File: src/rtl/latch_write_sequencer.sv
// rtl/latch_write_sequencer.sv - sequences D setup / one-hot EN pulse / D hold for a gated latch bank
module latch_write_sequencer #(
    parameter int WIDTH     = 8,
    parameter int DEPTH     = 4,
    parameter int ADDR_W    = 2,
    parameter int SETUP_CYC = 1,
    parameter int PULSE_CYC = 2,
    parameter int HOLD_CYC  = 1
) (
    input  logic              clk,
    input  logic              rst_n,
    input  logic              in_valid,
    output logic              in_ready,
    input  logic [ADDR_W-1:0] in_addr,
    input  logic [WIDTH-1:0]  in_data,
    output logic [WIDTH-1:0]  lat_d,
    output logic [DEPTH-1:0]  lat_en,
    output logic              busy,
    output logic              done,
    output logic              err
);

    localparam int MAX_SP  = (SETUP_CYC > PULSE_CYC) ? SETUP_CYC : PULSE_CYC;
    localparam int MAX_CYC = (MAX_SP > HOLD_CYC) ? MAX_SP : HOLD_CYC;
    localparam int CNT_W   = (MAX_CYC > 1) ? $clog2(MAX_CYC) : 1;

    typedef enum logic [1:0] {
        IDLE,
        SETUP,
        ENABLE,
        HOLD
    } state_t;

    state_t            state, state_n;
    logic [CNT_W-1:0]  cnt, cnt_n;
    logic [ADDR_W-1:0] addr_q, addr_n;
    logic [WIDTH-1:0]  d_n;
    logic [DEPTH-1:0]  en_n;
    logic              done_n, err_n;
    logic              accept, in_range;

    assign accept   = in_valid && in_ready;
    assign in_range = ({1'b0, in_addr} < (ADDR_W+1)'(DEPTH));

    always_ff @(posedge clk or negedge rst_n) begin
        if (!rst_n) begin
            state    <= IDLE;
            cnt      <= '0;
            addr_q   <= '0;
            lat_d    <= '0;
            lat_en   <= '0;
            busy     <= 1'b0;
            done     <= 1'b0;
            err      <= 1'b0;
            in_ready <= 1'b0;
        end else begin
            state    <= state_n;
            cnt      <= cnt_n;
            addr_q   <= addr_n;
            lat_d    <= d_n;
            lat_en   <= en_n;
            busy     <= (state_n != IDLE);
            done     <= done_n;
            err      <= err_n;
            in_ready <= (state_n == IDLE);
        end
    end

    // Each state's counter is loaded with its length minus one on entry and
    // the state is left on the cycle the counter reads zero.
    always_comb begin
        state_n = state;
        cnt_n   = cnt;
        addr_n  = addr_q;
        d_n     = lat_d;
        done_n  = 1'b0;
        err_n   = 1'b0;
        case (state)
            IDLE: begin
                if (accept) begin
                    if (in_range) begin
                        state_n = SETUP;
                        cnt_n   = CNT_W'(SETUP_CYC - 1);
                        addr_n  = in_addr;
                        d_n     = in_data;
                    end else begin
                        err_n = 1'b1;
                    end
                end
            end
            SETUP: begin
                if (cnt == '0) begin
                    state_n = ENABLE;
                    cnt_n   = CNT_W'(PULSE_CYC - 1);
                end else begin
                    cnt_n = cnt - CNT_W'(1);
                end
            end
            ENABLE: begin
                if (cnt == '0) begin
                    state_n = HOLD;
                    cnt_n   = CNT_W'(HOLD_CYC - 1);
                end else begin
                    cnt_n = cnt - CNT_W'(1);
                end
            end
            HOLD: begin
                if (cnt == '0) begin
                    state_n = IDLE;
                    done_n  = 1'b1;
                end else begin
                    cnt_n = cnt - CNT_W'(1);
                end
            end
            default: begin
                state_n = IDLE;
            end
        endcase
    end

    // EN is decoded from the next state so it is registered alongside it and
    // is high exactly while the sequencer sits in ENABLE.
    always_comb begin
        en_n = '0;
        for (int i = 0; i < DEPTH; i++) begin
            en_n[i] = (state_n == ENABLE) && (addr_n == ADDR_W'(i));
        end
    end

endmodule

File: config.mk
export PLATFORM = ihp-sg13g2
export DESIGN_NAME = latch_write_sequencer
export DESIGN_NICKNAME = d
export VERILOG_FILES = /design/src/rtl/latch_write_sequencer.sv
export SDC_FILE = /design/constraint.sdc
export NUM_CORES = 1
export LEC_CHECK = 0
export BUFFER_PORTS_ARGS = -buffer_cell sg13g2_buf_1
export CAP_MARGIN = 20
export CORE_ASPECT_RATIO = 0.9
export CORE_MARGIN = 25
export CORE_UTILIZATION = 30
export DETAILED_ROUTE_END_ITERATION = 10
export PLACE_DENSITY = 0.53
export REMOVE_ABC_BUFFERS = 1
export SYNTH_ARGS = -nofsm -noshare
export SYNTH_HDL_FRONTEND = slang
export SYNTH_SLANG_ARGS = --single-unit
File: constraint.sdc
create_clock -name clk -period 1.65 [get_ports clk]
set_clock_uncertainty 0.2 [all_clocks]
set_input_delay 0.2475 -clock clk [delete_from_list [all_inputs] [get_ports clk]]
set_output_delay 0.2475 -clock clk [all_outputs]
set_load 0.01 [all_outputs]
==> results.txt, run 1 <==
Status - finished clean
Pins over their fanout limit - 0
Required @ worst endpoint - 1.52 ns
Arrival time at the worst endpoint - 0.97 ns
R2R cell count - 4
First-pass GRT wire length - 3740 um
Ant. Diodes - 0
Unrepaired setup endpoints after global routing - false
Post_cts resized - 0
Die width - 122 um
# port buffers - 27
Clk root buf - buf_4
Reg-to-reg slack, setup - 0.55 ns
Routed Antenna Nets - 0
Clock Path Buffers - 2
Share of layout cells above drive strength 1 - 0.101
Gr usage total - 0.0271
Cell count after synthesis - 55
Yosys warns - 1
Tcrit/Tclk final - 0.666
Fmax - 909 MHz
Fin crit period - 1.10 ns
Placement Setup Slack - 0.439 ns
Final setup fails - 0
Commonest non-fill, non-tap cell in the layout - buf_1
Hold path depth - 2
Congestion Overflow GR - 0
Initial Util - 0.326
Final-report max-slew violation count - 0
Clock transition at path regs - 0.04 ns
Gpl congestion - 0.495
Die H - 115 um
Critical path peak fanout - 8
Crit path kind - reg2reg
# DRC - 0
Largest net degree at the start of global routing - 9
Seq cells post-synth - 20
Vias per inst - 5.52
Post-Syn Area - 1410 um2
Seq/Total Area, Yosys - 0.695
Drt wl/cell - 27.3 um
Iteration-0 DRC count of the detailed router - 19
Hold path endpoint - lat_d[7]
Max-slew headroom - 0.913
Power per cell area - 949 nW/um2
Critical Path End Type - register
Final worst slack - 0.550 ns
Die area - 14,100 um2
Min-delay worst type - in2reg
Hold wc startpoint - in_data[7]
Worst slew pin tran - 0.218 ns
Reg-to-Reg Start - state[1]
Peak supply drop - 5.08 mV
Yosys cell types - 19
CP Launch Type - register
CTS tree - done
Vias - 491
RR Endpoint - lat_d[5]
Initial antenna violation count - 0
Core area - 4330 um2
Hold-fix buffers at CTS - 0
Aggregate routed wire length - 2430 um
I/O pin total - 29
Later-pin clock latency in the skew report - 0.19 ns
Syn avg cell area - 25.6 um2
Filler Cell Count - 273
Tapcells - 0
Most frequent cells in the layout - buf_1, dfrbpq_1, mux2_1
P&R area growth vs syn - 18.9%
Clk sink count - 20
Post CTS Setup Buffer Count - 0
Clock buffer count from CTS - 5
Setup TNS - 0 ns
Vias in the first global route - 584
Total Power - 1.59 mW
Final hold vios - 0
H-Tree Depth - 2
Core Rows - 16
Router iterations before antenna repair - 4
Final net count - 104
Max-cap violations - 0
Cell leakage power - 172 nW
Hpwl dp - 1970 um
## through the flow
step | instances | hold WS (ns) | util | area [um2]
after global routing | 89 | 0.0360 | 0.388 | 1680
after detailed placement | 84 | 0.0814 | 0.371 | 1600
after global placement | 84 | 0.0803 | 0.371 | 1600
final | 89 | 0.0452 | 0.388 | 1680
after floorplan | 53 | 0.0618 | - | 1380
after CTS | 89 | 0.0401 | 0.388 | 1680
## kinds of logic after synthesis
family | count (synthesis) | share of synthesized area
flip-flops | 20 | 0.695
AND/OR/NAND/NOR | 15 | 0.103
XOR/XNOR | 1 | 0.0103
AO/OA/AOI/OAI | 3 | 0.0244
other | 1 | 0.00515
multiplexers | 10 | 0.129
buffers and inverters | 5 | 0.0335
## report_power, final
group          switching, mW  internal (mW)
sequential            0.0746          0.953
clock                 0.0986          0.111
combinational          0.166          0.188
## critical path: stages (launching register included)
cell      delay, ns
dfrbpq_1       0.24
nor2_2         0.07
nand2b_2       0.06
buf_1          0.21
mux2_1         0.21
## final cells by class
type	instances	area, um2	share of cell area
clock buffer	5	72.6	0.0433
inverter	3	16.3	0.00974
multi-input combinational	29	376	0.224
sequential	20	980	0.584
tie	1	7.26	0.00433
timing repair buffer	31	225	0.134
## sequential cells by signal (all words and copies together) (netlist names)
register and flops:
lat_d 8, lat_en 4, addr_q 2, state 2
busy 1, cnt 1, done 1, in_ready 1
## layer usage
| layer | vias to the layer above | global-route usage | wire, um |
|---|---|---|---|
| Metal5 | - | 0 | 0 |
| Metal3 | 2 | 0.0540 | 1450 |
| Metal1 | 266 | - | - |
| Metal2 | 223 | 0.0538 | 978 |
| Metal4 | 0 | 0 | 4 |
## worst max path at each step
stage / cells past startpoint / end / start
6_report: 4 / lat_d[5] / state[1]
5_1_grt: 4 / lat_d[6] / state[1]
4_1_cts: 4 / lat_d[3] / state[1]
3_5_place_dp: 5 / lat_d[3] / in_valid
3_3_place_gp: 5 / lat_d[3] / in_valid
2_1_floorplan: 3 / lat_d[0] / in_valid
## synthesized netlist by cell type
master,number,share of area
a21oi_1,1,0.0064
a221oi_1,1,0.010
a22oi_1,1,0.0077
and2_1,2,0.013
buf_1,1,0.0051
buf_8,1,0.017
dfrbpq_1,20,0.69
inv_1,3,0.012
mux2_1,10,0.13
nand2_2,1,0.0077
nand2b_2,1,0.010
nor2_1,2,0.010
nor2_2,1,0.0077
nor2b_1,2,0.013
nor2b_2,1,0.0090
nor3_1,4,0.026
or2_1,1,0.0064
tielo,1,0.0051
xnor2_1,1,0.010
(Power assumes the default switching activity.)
==> run 2: changes to the inputs <==
- clock period: 1.65 -> 1.02 ns (I/O delays scaled with it)
==> results.txt, run 2 (same netlist as run 1, synthesis figures left out) <==
Vias - 539 (+9.8%)
Initial Util - 0.326 (unchanged)
Die H - 115 um (unchanged)
Max-slew headroom - 0.940 (+0.0269)
Inst Count DP - 84 (unchanged)
Hold-fix buffers at CTS - 10 (+10)
Router iterations before antenna repair - 2 (-2)
Cell leakage power - 163 nW (-5.5%)
Min-delay worst type - in2reg
Metal4 routed WL - 14 um (+250%)
Pins over their fanout limit - 0 (unchanged)
Final setup fails - 0 (unchanged)
Clock buffer count from CTS - 5 (unchanged)
Peak supply drop - 7.73 mV (+52%)
CTS tree - done
Largest registers - lat_d: 8 flops, lat_en: 4 flops
Tcrit/Tclk final - 0.949 (+0.282)
Later-pin clock latency in the skew report - 0.19 ns (about the same)
Share of layout cells above drive strength 1 - 0.152 (+0.0513)
# DRC - 0 (unchanged)
Violated checks - hold timing
Fin area - 1920 um2 (+15%)
I/O pin total - 29 (unchanged)
Crit path kind - reg2reg
Clock Path Buffers - 2 (unchanged)
Vias in the first global route - 600 (+2.7%)
Routed Metal2 length - 1250 um (+27%)
Required @ worst endpoint - 0.88 ns (-0.64 ns)
H-Tree Depth - 2 (unchanged)
Final net count - 120 (+15%)
WL Metal3 - 1410 um (-2.2%)
Placed Area - 1610 um2 (+0.68%)
Unrepaired setup endpoints after global routing - false
Routed Antenna Nets - 0 (unchanged)
Final-report max-slew violation count - 0 (unchanged)
Hold WS - -0.0283 ns (-0.0735 ns)
Die area - 14,100 um2 (unchanged)
Gpl congestion - 0.490 (-0.85%)
# port buffers - 27 (unchanged)
Sequential Area - 980 um2 (unchanged)
Critical path peak fanout - 4 (-4)
Status - finished, violations left
Arrival time at the worst endpoint - 0.82 ns (-0.15 ns)
Clk root buf - buf_4
Setup TNS - 0 ns (unchanged)
Hpwl dp - 2010 um (+1.9%)
Ant. Diodes - 0 (unchanged)
Register ranked first by flip-flop count - lat_d
Die width - 122 um (unchanged)
Max FFs per register - 8 (unchanged)
Reg-to-Reg Start - state[0]
Fin util - 0.444 (+0.0566)
Iteration-0 DRC count of the detailed router - 21 (+2)
Total Power - 2.69 mW (+69%)
First-pass GRT wire length - 4010 um (+7.3%)
Tapcells - 0 (unchanged)
Non-filler instance count after layout - 105 (+18%)
Congestion Overflow GR - 0 (unchanged)
Initial antenna violation count - 0 (unchanged)
Vias per inst - 5.13 (-7.0%)
Commonest non-fill, non-tap cell in the layout - buf_1
Max-cap violations - 0 (unchanged)
P&R area growth vs syn - 36.3%
Hold wc startpoint - in_valid
Worst slew pin tran - 0.151 ns (-0.0674 ns)
Largest net degree at the start of global routing - 9 (unchanged)
Filler Cell Count - 259 (-5.1%)
Core area - 4330 um2 (unchanged)
Critical Path End Type - register
Gr usage total - 0.0282 (+0.00112)
Critical Path Source - state[0]
Power per cell area - 1400 nW/um2 (+48%)
Area of the multi-input gates - 390 um2 (+3.9%)
Fin crit period - 0.968 ns (-0.132 ns)
Placement Setup Slack - 0.0149 ns (-0.424 ns)
Core Rows - 16 (unchanged)
Clk sink count - 20 (unchanged)
Fmax - 1030 MHz (+14%)
Drt wl/cell - 25.5 um (-6.7%)
CP Launch Type - register
Most frequent cells in the layout - buf_1, dfrbpq_1, mux2_1, dlygate4sd3_1, buf_4
Final worst slack - 0.0524 ns (-0.498 ns)
Aggregate routed wire length - 2680 um (+10%)
Final hold vios - 1 (+1)
Clock transition at path regs - 0.04 ns (about the same)
[run 2: area by class of cell]
class,count,area share
multi-input combinational,29,0.203
tie,1,0.00378
sequential,20,0.510
timing repair buffer,47,0.237
clock buffer,5,0.0378
inverter,3,0.00850
[run 2: per-layer routing]
metal,GRT usage,part of all wire
Metal2,0.0624,0.47
Metal3,0.0514,0.53
Metal4,0,0.0052
Metal5,0,0
[run 2: where the power goes]
part	total, mW	switching [mW]	internal [mW]
combinational	0.691	0.309	0.381
clock	0.340	0.160	0.180
sequential	1.66	0.122	1.54
[run 2: worst paths after layout]
check	end	slack [ns]	cells past startpoint
min reg2reg	lat_en[0]	0.10	1
min	state[0]	-0.03	3
max	lat_en[3]	0.05	4
max in group asynchronous	lat_d[3]	0.37	2
max reg2reg	lat_en[3]	0.05	4
min in group asynchronous	lat_d[1]	0.05	1
[run 2: critical path, cell delays in order, from the launching register on]
cell,delay (ns)
dfrbpq_1,0.22
nor2b_2,0.15
a22oi_1,0.09
buf_2,0.11
nor3_1,0.08
[run 2: what timing repair did]
| action | in CTS | in global routing |
|---|---|---|
| setup endpoints to repair | 0 | 12 |
| setup buffers | 0 | 6 |
| gates resized for setup | 0 | 4 |
| endpoints found under the hold margin | 11 | 1 |
==> run 3: changes to the inputs <==
- RECOVER_POWER: unset -> 100
==> results.txt, run 3 (same netlist as run 1, synthesis figures left out) <==
Clock Path Buffers - 2 (unchanged)
Vias per inst - 5.10 (-0.74%)
Fmax - 1030 MHz (about the same)
Area of the multi-input gates - 390 um2 (unchanged)
Final setup fails - 0 (unchanged)
P&R area growth vs syn - 36.0%
Setup TNS - 0 ns (unchanged)
Final-report max-slew violation count - 0 (unchanged)
Peak supply drop - 10.6 mV (+37%)
Cell leakage power - 163 nW (about the same)
I/O pin total - 29 (unchanged)
Register ranked first by flip-flop count - lat_d
Drt wl/cell - 25.4 um (-0.22%)
Critical path peak fanout - 4 (unchanged)
Hold-fix buffers at CTS - 10 (unchanged)
Placed Area - 1610 um2 (unchanged)
Unrepaired setup endpoints after global routing - false
Violated checks - hold timing
CTS tree - done
Filler Cell Count - 260 (+0.39%)
Core area - 4330 um2 (unchanged)
Power per cell area - 1400 nW/um2 (about the same)
Die width - 122 um (unchanged)
Status - finished, violations left
Tcrit/Tclk final - 0.949 (about the same)
Sequential Area - 980 um2 (unchanged)
Aggregate routed wire length - 2670 um (-0.22%)
Die area - 14,100 um2 (unchanged)
Initial antenna violation count - 0 (unchanged)
Max FFs per register - 8 (unchanged)
H-Tree Depth - 2 (unchanged)
Worst slew pin tran - 0.215 ns (+0.0644 ns)
Vias in the first global route - 600 (unchanged)
Arrival time at the worst endpoint - 0.82 ns (about the same)
# DRC - 0 (unchanged)
Hold WS - -0.0291 ns (-0.000774 ns)
Clk sink count - 20 (unchanged)
Largest registers - lat_d: 8 flops, lat_en: 4 flops
Commonest non-fill, non-tap cell in the layout - buf_1
Fin crit period - 0.968 ns (-0.0000338 ns)
Final net count - 120 (unchanged)
Die H - 115 um (unchanged)
Congestion Overflow GR - 0 (unchanged)
Fin area - 1920 um2 (-0.19%)
Clock transition at path regs - 0.04 ns (about the same)
Gpl congestion - 0.490 (unchanged)
Initial Util - 0.326 (unchanged)
Vias - 535 (-0.74%)
Max-slew headroom - 0.914 (-0.0257)
Min-delay worst type - in2reg
Gr usage total - 0.0282 (unchanged)
Max-cap violations - 0 (unchanged)
Routed Antenna Nets - 0 (unchanged)
Router iterations before antenna repair - 2 (unchanged)
Clock buffer count from CTS - 5 (unchanged)
Clk root buf - buf_4
Iteration-0 DRC count of the detailed router - 24 (+14%)
Critical Path End Type - register
Crit path kind - reg2reg
First-pass GRT wire length - 4010 um (unchanged)
Later-pin clock latency in the skew report - 0.18 ns (about the same)
Pins over their fanout limit - 0 (unchanged)
Largest net degree at the start of global routing - 9 (unchanged)
CP Launch Type - register
# port buffers - 27 (unchanged)
Tapcells - 0 (unchanged)
Hpwl dp - 2010 um (unchanged)
Fin util - 0.443 (-0.000839)
Core Rows - 16 (unchanged)
Final hold vios - 1 (unchanged)
Most frequent cells in the layout - buf_1, dfrbpq_1, mux2_1, dlygate4sd3_1, buf_4
Required @ worst endpoint - 0.88 ns (about the same)
Ant. Diodes - 0 (unchanged)
Share of layout cells above drive strength 1 - 0.133 (-0.0190)
## run 3: changes by cell type in the layout (fill, tap and decap cells not counted)
| cell | previous run | this run |
|---|---|---|
| buf_2 | 4 | 2 |
| buf_1 | 32 | 34 |
## run 3: worst max-delay path: stages, from the launching register on
cell      delay, ns
dfrbpq_1       0.22
nor2b_2        0.15
a22oi_1        0.09
buf_2          0.11
nor3_1         0.08
## run 3: area by class of cell
cell class | instances | area share
clock buffer | 5 | 0.0378
inverter | 3 | 0.00851
multi-input combinational | 29 | 0.203
sequential | 20 | 0.511
tie | 1 | 0.00378
timing repair buffer | 47 | 0.236
## run 3: metal layers
metal | up-vias | GRT usage | routed length [um]
Metal1 | 301 | - | -
Metal5 | - | 0 | 0
Metal2 | 232 | 0.0624 | 1250
Metal4 | 0 | 0 | 14
Metal3 | 2 | 0.0514 | 1410
## run 3: power breakdown
group	total, mW	switching [mW]	internal [mW]
Clock	0.339	0.159	0.180
Combinational	0.690	0.309	0.381
Sequential	1.66	0.121	1.54
## run 3: timing repair
action,4_1_cts,5_1_grt
hold endpoints to repair,11,1
gates resized for setup,0,4
setup buffers,0,6
endpoints found under the setup margin,0,12
## run 3: final timing paths
kind	from	endpoint	slack (ns)	depth (start not counted)
setup / recovery	state[0]	lat_en[3]	0.05	4
hold / removal	in_valid	state[0]	-0.03	3
setup reg to reg	state[0]	lat_en[3]	0.05	4
hold reg to reg	addr_q[1]	lat_en[0]	0.10	1
max in group asynchronous	rst_n	lat_d[3]	0.30	2
min in group asynchronous	rst_n	lat_d[1]	0.04	1
## run 3: metrics by stage
step,power (mW),worst slack [ns],std cells,hold WS (ns)
2_1_floorplan,2.03,0.0599,53,0.0500
3_3_place_gp,2.28,0.0285,84,0.0828
3_5_place_dp,2.29,0.0149,84,0.0823
4_1_cts,2.65,0.0373,99,-0.0239
5_1_grt,2.85,0.0108,105,-0.0173
6_report,2.69,0.0524,105,-0.0291
